===== config.mk =====
export PLATFORM = ihp-sg13g2
export DESIGN_NAME = rr_arbiter4
export DESIGN_NICKNAME = d
export VERILOG_FILES = /design/src/rtl/rr_arbiter4_pkg.sv /design/src/rtl/rr_arbiter4_decoder2_4.sv /design/src/rtl/rr_arbiter4.sv
export SDC_FILE = /design/constraint.sdc
export NUM_CORES = 1
export LEC_CHECK = 0
export BUFFER_PORTS_ARGS = -buffer_cell sg13g2_buf_1
export CORE_AREA = 25 25 88 91
export DETAILED_ROUTE_END_ITERATION = 16
export DIE_AREA = 0 0 113 116
export GPL_TIMING_DRIVEN = 0
export SKIP_CTS_REPAIR_TIMING = 1
export SYNTH_ARGS = -nofsm -noshare
export SYNTH_HDL_FRONTEND = slang
export SYNTH_HIERARCHICAL = 1
export SYNTH_SLANG_ARGS = --single-unit

===== constraint.sdc =====
create_clock -name clk -period 0.9 [get_ports clk]
set_clock_uncertainty 0.1 [all_clocks]
set_input_delay 0 -clock clk [delete_from_list [all_inputs] [get_ports clk]]
set_output_delay 0 -clock clk [all_outputs]
set_load 0.02 [all_outputs]

===== src/rtl/rr_arbiter4_pkg.sv =====
// Shared definitions for the 4-requester round-robin arbiter.
package rr_arbiter4_pkg;

    typedef enum logic {
        ST_IDLE  = 1'b0,
        ST_GRANT = 1'b1
    } state_t;

    localparam int NREQ         = 4;
    localparam int MAX_HOLD_DEF = 8;
    localparam int CNT_W_DEF    = 4;

endpackage


===== src/rtl/rr_arbiter4_decoder2_4.sv =====
// Shared 2-to-4 enable decoder: one-hot select from an index plus enable.
module decoder2_4 (
    input  logic [1:0] x,
    input  logic       en,
    output logic [3:0] d
);

    always_comb begin
        d = '0;
        if (en) d[x] = 1'b1;
    end

endmodule


===== src/rtl/rr_arbiter4.sv =====
// Round-robin arbiter for 4 requesters with grant held until release.
// Define ARB_TIMEOUT_EN to force a release after MAX_HOLD cycles when others wait.
module rr_arbiter4
    import rr_arbiter4_pkg::*;
#(
    parameter int MAX_HOLD = MAX_HOLD_DEF,
    parameter int CNT_W    = CNT_W_DEF
) (
    input  logic       clk,
    input  logic       reset,
    input  logic [3:0] req,
    output logic [3:0] grant,
    output logic [1:0] gnt_id,
    output logic       busy,
    output logic       preempt
);

    if (MAX_HOLD < 1 || MAX_HOLD > (1 << CNT_W) - 1) begin : g_bad_max_hold
        $error("rr_arbiter4: MAX_HOLD out of range for CNT_W");
    end

    state_t     state, state_n;
    logic [1:0] owner, owner_n;
    logic [1:0] last, last_n;
    logic [1:0] pick;
    logic [3:0] owner_oh;

    assign owner_oh = 4'b0001 << owner;

    // Rotating priority: search starts just after the last released owner.
    always_comb begin
        logic       found;
        logic [1:0] idx;
        pick  = '0;
        found = 1'b0;
        idx   = '0;
        for (int i = 1; i <= NREQ; i++) begin
            idx = last + 2'(i);
            if (!found && req[idx]) begin
                pick  = idx;
                found = 1'b1;
            end
        end
    end

`ifdef ARB_TIMEOUT_EN
    logic [CNT_W-1:0] hold_cnt, hold_n;
    logic             preempt_q, preempt_n;
    logic             others_wait;

    assign others_wait = |(req & ~owner_oh);
    assign preempt     = preempt_q;

    always_ff @(posedge clk or posedge reset) begin
        if (reset) begin
            hold_cnt  <= '0;
            preempt_q <= 1'b0;
        end else begin
            hold_cnt  <= hold_n;
            preempt_q <= preempt_n;
        end
    end
`else
    assign preempt = 1'b0;
`endif

    always_ff @(posedge clk or posedge reset) begin
        if (reset) begin
            state <= ST_IDLE;
            owner <= 2'd0;
            last  <= 2'd3;
        end else begin
            state <= state_n;
            owner <= owner_n;
            last  <= last_n;
        end
    end

    always_comb begin
        state_n = state;
        owner_n = owner;
        last_n  = last;
`ifdef ARB_TIMEOUT_EN
        hold_n    = hold_cnt;
        preempt_n = 1'b0;
`endif
        unique case (state)
            ST_IDLE: begin
                if (|req) begin
                    state_n = ST_GRANT;
                    owner_n = pick;
`ifdef ARB_TIMEOUT_EN
                    hold_n  = CNT_W'(1);
`endif
                end
            end
            ST_GRANT: begin
                if (!req[owner]) begin
                    state_n = ST_IDLE;
                    last_n  = owner;
                end
`ifdef ARB_TIMEOUT_EN
                else if (hold_cnt == CNT_W'(MAX_HOLD) && others_wait) begin
                    state_n   = ST_IDLE;
                    last_n    = owner;
                    preempt_n = 1'b1;
                end else if (hold_cnt != CNT_W'(MAX_HOLD)) begin
                    hold_n = hold_cnt + 1'b1;
                end
`endif
            end
            default: state_n = ST_IDLE;
        endcase
    end

    always_comb begin
        busy   = (state == ST_GRANT);
        gnt_id = owner;
    end

    decoder2_4 u_dec (
        .x  (owner),
        .en (busy),
        .d  (grant)
    );

endmodule

==> flow_summary_export.csv, run 1 <==
group,metric,value,unit
outcome,status,"finished, violations left",
outcome,violations_in_the_final_reports,"setup timing",
grt,grt_first_pass_wirelength,2560,um
power_and_ir_drop,peakVddDrop,2.02,mV
power_and_ir_drop,power.internal,0.925,mW
yosys,synth-main-ff-cell,"sg13g2_dfrbpq_1",
sta,postLayoutSetupSlackWorst,-0.0363,ns
yosys,syn_area_per_cell,13.8,um^2
floorplanning,well_tap_count,0,
clocking,cts.root.buffer_cell,"sg13g2_buf_2",
clocking,clock_latency_late_sink,0.14,ns
grt,track_usage,0.0178,
worst_setup_path,worst_path_top_cell_family_by_delay,"compound AO/OA/AOI/OAI gates",
worst_setup_path,worst-endpoint-arrival,0.86,ns
detailed_routing,vias_per_cell,5.55,
clocking,ctsLongestPathBuffers,2,
worst_setup_path,ff2ff_path_depth,6,
grt,grt_overflow,0,
worst_setup_path,max_incr_delay_on_cp,0.19,ns
worst_setup_path,critical_path.startpoint_type,"flip-flop",
worst_setup_path,library_cell_contributing_the_largest_single_delay_on_the_critical_path,"sg13g2_dfrbpq_2",
placement,pre_cts_slack,-0.165,ns
finish,finish.cell_count_without_fillers,78,
worst_setup_path,timing.critical_path.buf_inv,1,
floorplanning,die_width,113,um
sta,post-route-period-util,1.04,
detailed_routing,detail_route.iter0.violations,49,
min_path,min-delay-path-class,"primary input to async pin",
sta,layout_min_cycle_time,0.936,ns
yosys,syn-cell-area,758,um^2
finish,layout-drive-gt1-share,0.282,
power_and_ir_drop,cellPowerDensity,1500,mW/mm^2
grt,grt_start_max_net_pins,9,
finish,layout.core_utilization,0.245,
sta,fmax,1070,MHz
placement,area_after_dpl,869,um^2
finish,num_antenna_cells,0,
sta,pin_slew_with_the_least_headroom_to_its_limit,0.196,ns
yosys,syn_nets,61,
floorplanning,core_box_area,0.00401,mm^2
sta,timing.final.hold_violations,0,
power_and_ir_drop,switching_share,0.373,
yosys,yosysSeqAreaShare,0.323,
worst_setup_path,cell_repeated_most_along_the_worst_path,"sg13g2_a21oi_2",
placement,routabilityCongestion,0.495,
detailed_routing,drt-metal2-wl,1030,um
worst_setup_path,crit_chain,"buf_8 -> mux2_1 -> a21oi_2 -> o21ai_1 -> nand2_1 -> a21oi_2",
floorplanning,die_h,116,um
grt,grt_antenna_before_repair,0,
run,drv_cap,0,
floorplanning,start_util,0.189,
finish,area_growth_from_synthesis_to_final_layout,29.7,%
sta,grt_setup_unrepaired,"yes",
power_and_ir_drop,comb_power_share,0.535,
worst_setup_path,critPathCaptureType,"flip-flop",
power_and_ir_drop,power,1.48,mW
finish,fin_area,983,um^2
worst_setup_path,worst_r2r_endpoint,"last[1]$_DFFE_PP1P_",
detailed_routing,dr.max_layer_used,"Metal4",
worst_setup_path,reg2reg_from,"gnt_id[1]$_DFFE_PP0P_",
power_and_ir_drop,power.share.sequential,0.382,
floorplanning,number_of_top_level_pins,14,
clocking,numClockSinks,5,
worst_setup_path,timing.reg2reg.setup_slack,-0.04,ns
detailed_routing,route.metal4.wl,11,um
clocking,tritoncts.num_buffers,3,
clocking,clk_pin_slew_worst_paths,0.04,ns
detailed_routing,drt.antenna.violating_nets,0,
power_and_ir_drop,power.switching,0.550,mW
yosys,synth.ff_latch_count,5,
floorplanning,die_area,0.0131,mm^2
sta,slew_violations,0,
worst_setup_path,crit_type,"flip-flop to flip-flop",
yosys,netlist_instances,55,
placement,detailedPlacementHpwl,1360,um
finish,fin_nets,85,
detailed_routing,wirelength,1790,um
detailed_routing,metal3RoutedLength,742,um
detailed_routing,routed-via-count,433,
sta,drv_fanout,0,
yosys,netlist-cell-type-count,25,
detailed_routing,drt_drc_violations_left,0,
placement,post-place-cells,70,
grt,via_count_of_the_first_global_routing_pass,398,
floorplanning,standard_cell_rows,17,
clocking,cts.htree.levels,1,
detailed_routing,dr.pass1.iters,4,
sta,finalSetupViolations,5,
yosys,synth.yosys.warnings,4,
detailed_routing,avgRoutedWirePerCell,22.9,um
finish,fill_cells,294,
clocking,cts_tree,"done",
power_and_ir_drop,reported_leakage_power,191,nW
power_and_ir_drop,power.clock.fraction,0.083,
placement,numPortBuffers,12,
sta,worst_max_slew_margin_expressed_relative_to_the_limit,0.922,
worst_setup_path,cp_data_required_time,0.83,ns
worst_setup_path,critPathMaxFanout,6,
[sequential cells by signal, indices dropped and copies added, names as in the netlist]
name,count
busy,1
gnt_id,2
last,2
[cells by family after synthesis]
group                  synth area share
AOI/OAI and AO/OA                 0.234
buffers and inverters            0.0766
DFF                               0.323
muxes                            0.0479
other                           0.00957
and+or+nand+nor                   0.309
[synth_stat cells (2+ instances only)]
library cell	number	area, um^2
sg13g2_nand2b_1	2	18.1
sg13g2_mux2_1	2	36.3
sg13g2_o21ai_1	5	45.4
sg13g2_inv_1	3	16.3
sg13g2_a21oi_1	8	72.6
sg13g2_a22oi_1	3	32.5
sg13g2_dfrbpq_1	5	245
sg13g2_nand2_1	4	29.0
sg13g2_nor2_1	3	21.8
sg13g2_and2_1	2	18.1
sg13g2_nor2b_2	4	50.8
[placed cells by master, fill, tap and decap left out, types with 4 or more instances in the layout]
master and instances:
sg13g2_nand2_1 4, sg13g2_inv_1 4, sg13g2_o21ai_1 5, sg13g2_a21oi_1 5, sg13g2_dfrbpq_2 4, sg13g2_a21oi_2 4
sg13g2_nor2b_2 4, sg13g2_buf_1 17, sg13g2_buf_2 5
[per-layer routing]
layer | GRT usage | up-vias
Metal5 | 0 | -
Metal4 | 0 | 0
Metal3 | 0.0280 | 6
Metal2 | 0.0447 | 187
Metal1 | - | 240
[through the flow]
| stage | hold WS [ns] | TNS (ns) |
|---|---|---|
| after detailed placement | 0.188 | -0.704 |
| after global routing | 0.0728 | -0.286 |
| after global placement | 0.191 | -0.0375 |
| after CTS | 0.0515 | -0.764 |
| final | 0.0559 | -0.101 |
| after floorplan | 0.0569 | -0.00451 |
[worst reg2reg max path, stage by stage (launching register included)]
cell,delay [ns]
sg13g2_dfrbpq_2,0.19
sg13g2_buf_8,0.08
sg13g2_mux2_1,0.16
sg13g2_a21oi_2,0.12
sg13g2_o21ai_1,0.07
sg13g2_nand2_1,0.06
sg13g2_a21oi_2,0.05
[worst max-delay path by stage]
stage	startpoint	endpoint	slack [ns]	depth (start not counted)
after floorplan	gnt_id[1]$_DFFE_PP0P_	last[1]$_DFFE_PP1P_	-0.005	5
after global placement	gnt_id[1]$_DFFE_PP0P_	last[1]$_DFFE_PP1P_	-0.02	5
after detailed placement	gnt_id[1]$_DFFE_PP0P_	last[1]$_DFFE_PP1P_	-0.17	6
after CTS	last[1]$_DFFE_PP1P_	gnt_id[1]$_DFFE_PP0P_	-0.18	6
after global routing	last[1]$_DFFE_PP1P_	gnt_id[1]$_DFFE_PP0P_	-0.07	5
final	gnt_id[1]$_DFFE_PP0P_	last[1]$_DFFE_PP1P_	-0.04	6
[power groups by stage]
stage | logic [mW] | clock network, mW | registers (mW)
after floorplan | 0.415 | 0 | 0.598
after detailed placement | 0.674 | 0 | 0.546
after global routing | 0.867 | 0.134 | 0.578
after global placement | 0.586 | 0 | 0.594
after CTS | 0.676 | 0.122 | 0.543
final | 0.790 | 0.123 | 0.563
[final cells by class]
cell class,instances,area [um^2],area share
Multi-Input combinational cell,43,475,0.483
Sequential cell,5,252,0.256
Timing Repair Buffer,20,181,0.185
Clock buffer,3,27.2,0.0277
Inverter,4,27.2,0.0277
Buffer,1,7.26,0.00738
Tie cell,1,7.26,0.00738
Clock inverter,1,5.44,0.00554
No activity file was read; power rests on OpenSTA's default activity.
==> run 2: changes to the inputs <==
--- a/config.mk
+++ b/config.mk
@@ -10,6 +10,7 @@
 export DETAILED_ROUTE_END_ITERATION = 16
 export DIE_AREA = 0 0 113 116
 export GPL_TIMING_DRIVEN = 0
+export REMOVE_ABC_BUFFERS = 1
 export SKIP_CTS_REPAIR_TIMING = 1
 export SYNTH_ARGS = -nofsm -noshare
 export SYNTH_HDL_FRONTEND = slang
==> run 2 against run 1 <==
Effect of this change:
- the flow still finishes with violations (setup timing)
- via count is 3.2% lower
- sequential power is 2% lower
- non-clock buffer count is 1 lower
- global-route usage hardly changed
- die area stayed put
- clock power hardly changed
- power is 0.28% lower
- register-to-register slack worse by 0.02 ns
- critical path type unchanged
- critical endpoint is now last[0]$_DFFE_PP1P_
- largest power group unchanged
==> flow_summary_export.csv, run 2 (synthesis results as in run 1) <==
group,metric,value,unit
worst_setup_path,crit_type,"flip-flop to flip-flop",
sta,pin_slew_with_the_least_headroom_to_its_limit,0.190,ns
worst_setup_path,critPathCaptureType,"flip-flop",
placement,routabilityCongestion,0.510,
floorplanning,core_box_area,0.00401,mm^2
clocking,cts.htree.levels,1,
sta,layout_min_cycle_time,0.956,ns
finish,fill_cells,298,
clocking,clk_pin_slew_worst_paths,0.03,ns
outcome,violations_in_the_final_reports,"setup timing",
worst_setup_path,reg2reg_from,"gnt_id[1]$_DFFE_PP0P_",
clocking,cts_tree,"done",
worst_setup_path,worst_r2r_endpoint,"last[0]$_DFFE_PP1P_",
worst_setup_path,timing.critical_path.buf_inv,1,
sta,grt_setup_unrepaired,"yes",
floorplanning,well_tap_count,0,
detailed_routing,route.metal4.wl,6,um
worst_setup_path,library_cell_contributing_the_largest_single_delay_on_the_critical_path,"sg13g2_dfrbpq_2",
run,drv_cap,0,
clocking,ctsLongestPathBuffers,2,
power_and_ir_drop,power,1.47,mW
detailed_routing,wirelength,1630,um
finish,layout.core_utilization,0.242,
floorplanning,die_width,113,um
worst_setup_path,timing.reg2reg.setup_slack,-0.06,ns
finish,area_growth_from_synthesis_to_final_layout,28.0,%
power_and_ir_drop,peakVddDrop,7.99,mV
floorplanning,number_of_top_level_pins,14,
detailed_routing,vias_per_cell,5.44,
sta,drv_fanout,0,
worst_setup_path,worst_path_top_cell_family_by_delay,"compound AO/OA/AOI/OAI gates",
floorplanning,die_area,0.0131,mm^2
detailed_routing,dr.pass1.iters,4,
outcome,status,"finished, violations left",
grt,track_usage,0.0175,
sta,postLayoutSetupSlackWorst,-0.0556,ns
detailed_routing,drt.antenna.violating_nets,0,
power_and_ir_drop,cellPowerDensity,1520,mW/mm^2
grt,grt_antenna_before_repair,0,
worst_setup_path,worst-endpoint-arrival,0.87,ns
finish,num_antenna_cells,0,
sta,finalSetupViolations,3,
grt,grt_overflow,0,
worst_setup_path,ff2ff_path_depth,5,
grt,via_count_of_the_first_global_routing_pass,423,
detailed_routing,metal3RoutedLength,838,um
min_path,min-delay-path-class,"primary input to async pin",
floorplanning,die_h,116,um
finish,fin_nets,84,
detailed_routing,drt-metal2-wl,783,um
detailed_routing,detail_route.iter0.violations,18,
sta,post-route-period-util,1.06,
worst_setup_path,setup.worst_path.start,"gnt_id[1]$_DFFE_PP0P_",
finish,area_of_combinational_cells_with_multiple_inputs,454,um^2
sta,worst_max_slew_margin_expressed_relative_to_the_limit,0.924,
finish,layout-drive-gt1-share,0.260,
grt,grt_first_pass_wirelength,2480,um
placement,numPortBuffers,12,
detailed_routing,routed-via-count,419,
sta,fin_hold_ws,0.0409,ns
sta,fmax,1050,MHz
grt,grt_start_max_net_pins,9,
sta,slew_violations,0,
worst_setup_path,max_incr_delay_on_cp,0.20,ns
worst_setup_path,cell_repeated_most_along_the_worst_path,"sg13g2_a21oi_1",
finish,layout.area.seq,250,um^2
worst_setup_path,cp_data_required_time,0.82,ns
floorplanning,start_util,0.189,
finish,layout.cells.most_common_list,"sg13g2_buf_1, sg13g2_a21oi_1, sg13g2_buf_2",
worst_setup_path,crit_chain,"buf_8 -> mux2_1 -> a21oi_2 -> a21oi_1 -> a21oi_1",
worst_setup_path,critPathMaxFanout,5,
power_and_ir_drop,reported_leakage_power,192,nW
detailed_routing,avgRoutedWirePerCell,21.1,um
clocking,tritoncts.num_buffers,3,
clocking,numClockSinks,5,
floorplanning,standard_cell_rows,17,
clocking,cts.root.buffer_cell,"sg13g2_buf_2",
finish,most_common_cell_after_layout_fill_and_taps_aside,"sg13g2_buf_1",
placement,detailedPlacementHpwl,1280,um
clocking,clock_latency_late_sink,0.14,ns
sta,timing.final.hold_violations,0,
detailed_routing,drt_drc_violations_left,0,
worst_setup_path,critical_path.startpoint_type,"flip-flop",
[run 2: changes by cell type in the layout (fill, tap and decap cells not counted), sizes merged]
cell  delta
buf      -1
[run 2: how the worst max path moves through the flow]
stage	endpoint	slack [ns]	cells after the start
after floorplan	last[1]$_DFFE_PP1P_	-0.09	5
after global placement	last[1]$_DFFE_PP1P_	-0.09	5
after detailed placement	last[1]$_DFFE_PP1P_	-0.17	6
after CTS	last[1]$_DFFE_PP1P_	-0.18	6
after global routing	last[0]$_DFFE_PP1P_	-0.1	5
final	last[0]$_DFFE_PP1P_	-0.06	5
[run 2: where the power goes]
part	switching (mW)	internal [mW]
combinational	0.397	0.401
sequential	0.0817	0.469
clock	0.0534	0.0686
[run 2: metal layers]
metal | part of all wire | global-route usage | vias to the layer above
Metal2 | 0.48 | 0.0383 | 176
Metal5 | 0 | 0 | -
Metal4 | 0.0037 | 0 | 0
Metal1 | - | - | 239
Metal3 | 0.51 | 0.0319 | 4
[run 2: worst reg2reg max path, delay by kind of cell, from the launching register on]
kind,cells,stage delay [ns]
DFF,1,0.20
buffers and inverters,1,0.08
muxes,1,0.16
AOI/OAI and AO/OA,3,0.30
[run 2: final cells by class]
| type | instances | area share |
|---|---|---|
| Tie cell | 1 | 0.00748 |
| Sequential cell | 5 | 0.258 |
| Inverter | 4 | 0.0280 |
| Clock buffer | 3 | 0.0280 |
| Multi-Input combinational cell | 43 | 0.467 |
| Timing Repair Buffer | 20 | 0.206 |
| Clock inverter | 1 | 0.00561 |
[run 2: per-stage QoR]
stage | setup slack (ns) | instances | instance area [um^2] | TNS, ns
4_1_cts | -0.183 | 72 | 869 | -0.671
3_5_place_dp | -0.171 | 68 | 836 | -0.610
3_3_place_gp | -0.0932 | 65 | 815 | -0.208
6_report | -0.0556 | 77 | 971 | -0.135
2_1_floorplan | -0.0932 | 53 | 728 | -0.152
5_1_grt | -0.0969 | 77 | 971 | -0.354
==> run 3: changes to the inputs <==
--- a/config.mk
+++ b/config.mk
@@ -7,6 +7,7 @@
 export LEC_CHECK = 0
 export BUFFER_PORTS_ARGS = -buffer_cell sg13g2_buf_1
 export CORE_AREA = 25 25 88 91
+export CTS_BUF_LIST = sg13g2_buf_8 sg13g2_buf_16
 export DETAILED_ROUTE_END_ITERATION = 16
 export DIE_AREA = 0 0 113 116
 export GPL_TIMING_DRIVEN = 0
==> constraint.sdc (replaced) <==
create_clock -name clk -period 1.1 [get_ports clk]
set_clock_uncertainty 0.1 [all_clocks]
set_input_delay 0.11 -clock clk [delete_from_list [all_inputs] [get_ports clk]]
set_output_delay 0.11 -clock clk [all_outputs]
set_load 0.02 [all_outputs]
==> run 3 against run 2 <==
Effect of this change:
- the run now ends clean
- hold slack better by 0.13 ns
- critical path depth up 1
- highest routed layer unchanged
- via count down 3.3%
==> flow_summary_export.csv, run 3 (synthesis results as in run 1) <==
group,metric,value,unit
floorplanning,well_tap_count,0,
sta,worst_max_slew_margin_expressed_relative_to_the_limit,0.925,
finish,fill_cells,301,
grt,grt_overflow,0,
detailed_routing,avgRoutedWirePerCell,21.5,um
power_and_ir_drop,peakVddDrop,1.69,mV
worst_setup_path,crit_type,"flip-flop to flip-flop",
clocking,clk_pin_slew_worst_paths,0.02,ns
worst_setup_path,critPathMaxFanout,8,
finish,fin_area,914,um^2
sta,layout_min_cycle_time,1.02,ns
sta,timing.final.hold_violations,0,
sta,tns,0,ns
clocking,cts_tree,"done",
detailed_routing,wirelength,1550,um
worst_setup_path,worst_r2r_endpoint,"gnt_id[0]$_DFFE_PP0P_",
placement,detailedPlacementHpwl,1280,um
clocking,numClockSinks,5,
worst_setup_path,reg2reg_from,"last[1]$_DFFE_PP1P_",
floorplanning,core_box_area,0.00401,mm^2
finish,layout.cells.most_common_list,"sg13g2_buf_1, sg13g2_a21oi_1, sg13g2_o21ai_1, sg13g2_dfrbpq_1",
sta,post-route-period-util,0.925,
finish,most_common_cell_after_layout_fill_and_taps_aside,"sg13g2_buf_1",
sta,fin_hold_ws,0.174,ns
detailed_routing,detail_route.iter0.violations,23,
worst_setup_path,timing.reg2reg.setup_slack,0.08,ns
finish,num_antenna_cells,0,
power_and_ir_drop,reported_leakage_power,194,nW
clocking,tritoncts.num_buffers,3,
placement,pre_cts_slack,0.0290,ns
worst_setup_path,ff2ff_path_depth,6,
grt,grt_antenna_before_repair,0,
sta,slew_violations,0,
floorplanning,standard_cell_rows,17,
run,drv_cap,0,
detailed_routing,dr.pass1.iters,4,
finish,area_growth_from_synthesis_to_final_layout,20.6,%
clocking,clock_latency_late_sink,0.12,ns
detailed_routing,drt.antenna.violating_nets,0,
grt,via_count_of_the_first_global_routing_pass,423,
worst_setup_path,crit_end,"gnt_id[0]$_DFFE_PP0P_",
sta,postLayoutSetupSlackWorst,0.0827,ns
worst_setup_path,worst-endpoint-arrival,0.92,ns
clocking,cts.root.buffer_cell,"sg13g2_buf_8",
worst_setup_path,setup.worst_path.start,"last[1]$_DFFE_PP1P_",
power_and_ir_drop,cellPowerDensity,1330,mW/mm^2
finish,layout-drive-gt1-share,0.153,
floorplanning,die_area,0.0131,mm^2
placement,numPortBuffers,12,
outcome,status,"complete, no violations",
finish,fin_nets,79,
clocking,cts.htree.levels,1,
floorplanning,start_util,0.189,
grt,grt_start_max_net_pins,9,
clocking,ctsLongestPathBuffers,2,
sta,grt_setup_unrepaired,"no",
min_path,min-delay-path-class,"primary input to async pin",
worst_setup_path,critPathCaptureType,"flip-flop",
placement,area_after_dpl,836,um^2
detailed_routing,vias_per_cell,5.63,
finish,layout.core_utilization,0.228,
sta,drv_fanout,0,
detailed_routing,drt_drc_violations_left,0,
floorplanning,die_h,116,um
floorplanning,number_of_top_level_pins,14,
sta,pin_slew_with_the_least_headroom_to_its_limit,0.188,ns
placement,routabilityCongestion,0.510,
worst_setup_path,critical_path.startpoint_type,"flip-flop",
sta,fmax,983,MHz
sta,finalSetupViolations,0,
grt,grt_first_pass_wirelength,2480,um
grt,track_usage,0.0175,
detailed_routing,routed-via-count,405,
floorplanning,die_width,113,um
worst_setup_path,cp_data_required_time,1.00,ns
==> run 3: changes by cell type in the layout (fill, tap and decap cells not counted) <==
cell | before | now
sg13g2_a21oi_2 | 2 | 1
sg13g2_buf_2 | 6 | 1
sg13g2_a21oi_1 | 7 | 8
sg13g2_dfrbpq_1 | 2 | 5
sg13g2_dfrbpq_2 | 3 | 0
==> run 3: per-stage QoR <==
stage	cells	power, mW
finish	72	1.22
global route	72	1.31
CTS	72	1.23
detailed placement	68	0.957
global placement	65	0.917
floorplan	53	0.790
==> run 3: metal layers <==
metal / global-route usage / routed length (um)
Metal5: 0 / 0
Metal3: 0.0319 / 815
Metal2: 0.0387 / 726
Metal4: 0 / 3
==> run 3: worst min-delay path by stage <==
stage	startpoint	to	slack, ns	cells past startpoint
2_1_floorplan	req[3]	busy$_DFF_PP0_	0.17	2
3_3_place_gp	last[0]$_DFFE_PP1P_	last[0]$_DFFE_PP1P_	0.26	2
3_5_place_dp	last[1]$_DFFE_PP1P_	last[1]$_DFFE_PP1P_	0.19	2
4_1_cts	reset	busy$_DFF_PP0_	0.18	2
5_1_grt	reset	busy$_DFF_PP0_	0.19	2
6_report	reset	busy$_DFF_PP0_	0.17	2
==> run 3: worst max-delay path: stages, from the launching register on <==
cell and delay [ns]:
sg13g2_dfrbpq_1 0.19, sg13g2_buf_1 0.17, sg13g2_nor2b_2 0.06, sg13g2_a21o_1 0.11, sg13g2_a22oi_1 0.08, sg13g2_o21ai_1 0.07, sg13g2_mux2_1 0.12
==> run 3: layout make-up <==
| type | instances | area, um^2 | area share |
|---|---|---|---|
| tie | 1 | 7.26 | 0.00794 |
| clock buffer | 3 | 70.8 | 0.0774 |
| multi-input combinational | 43 | 448 | 0.490 |
| sequential | 5 | 245 | 0.268 |
| inverter | 4 | 27.2 | 0.0298 |
| clock inverter | 1 | 5.44 | 0.00595 |
| timing repair buffer | 15 | 111 | 0.121 |
==> run 3: report_power, final <==
part / switching [mW] / internal [mW]
Clock: 0.0603 / 0.202
Sequential: 0.0612 / 0.375
Combinational: 0.298 / 0.219
Total: 0.420 / 0.796
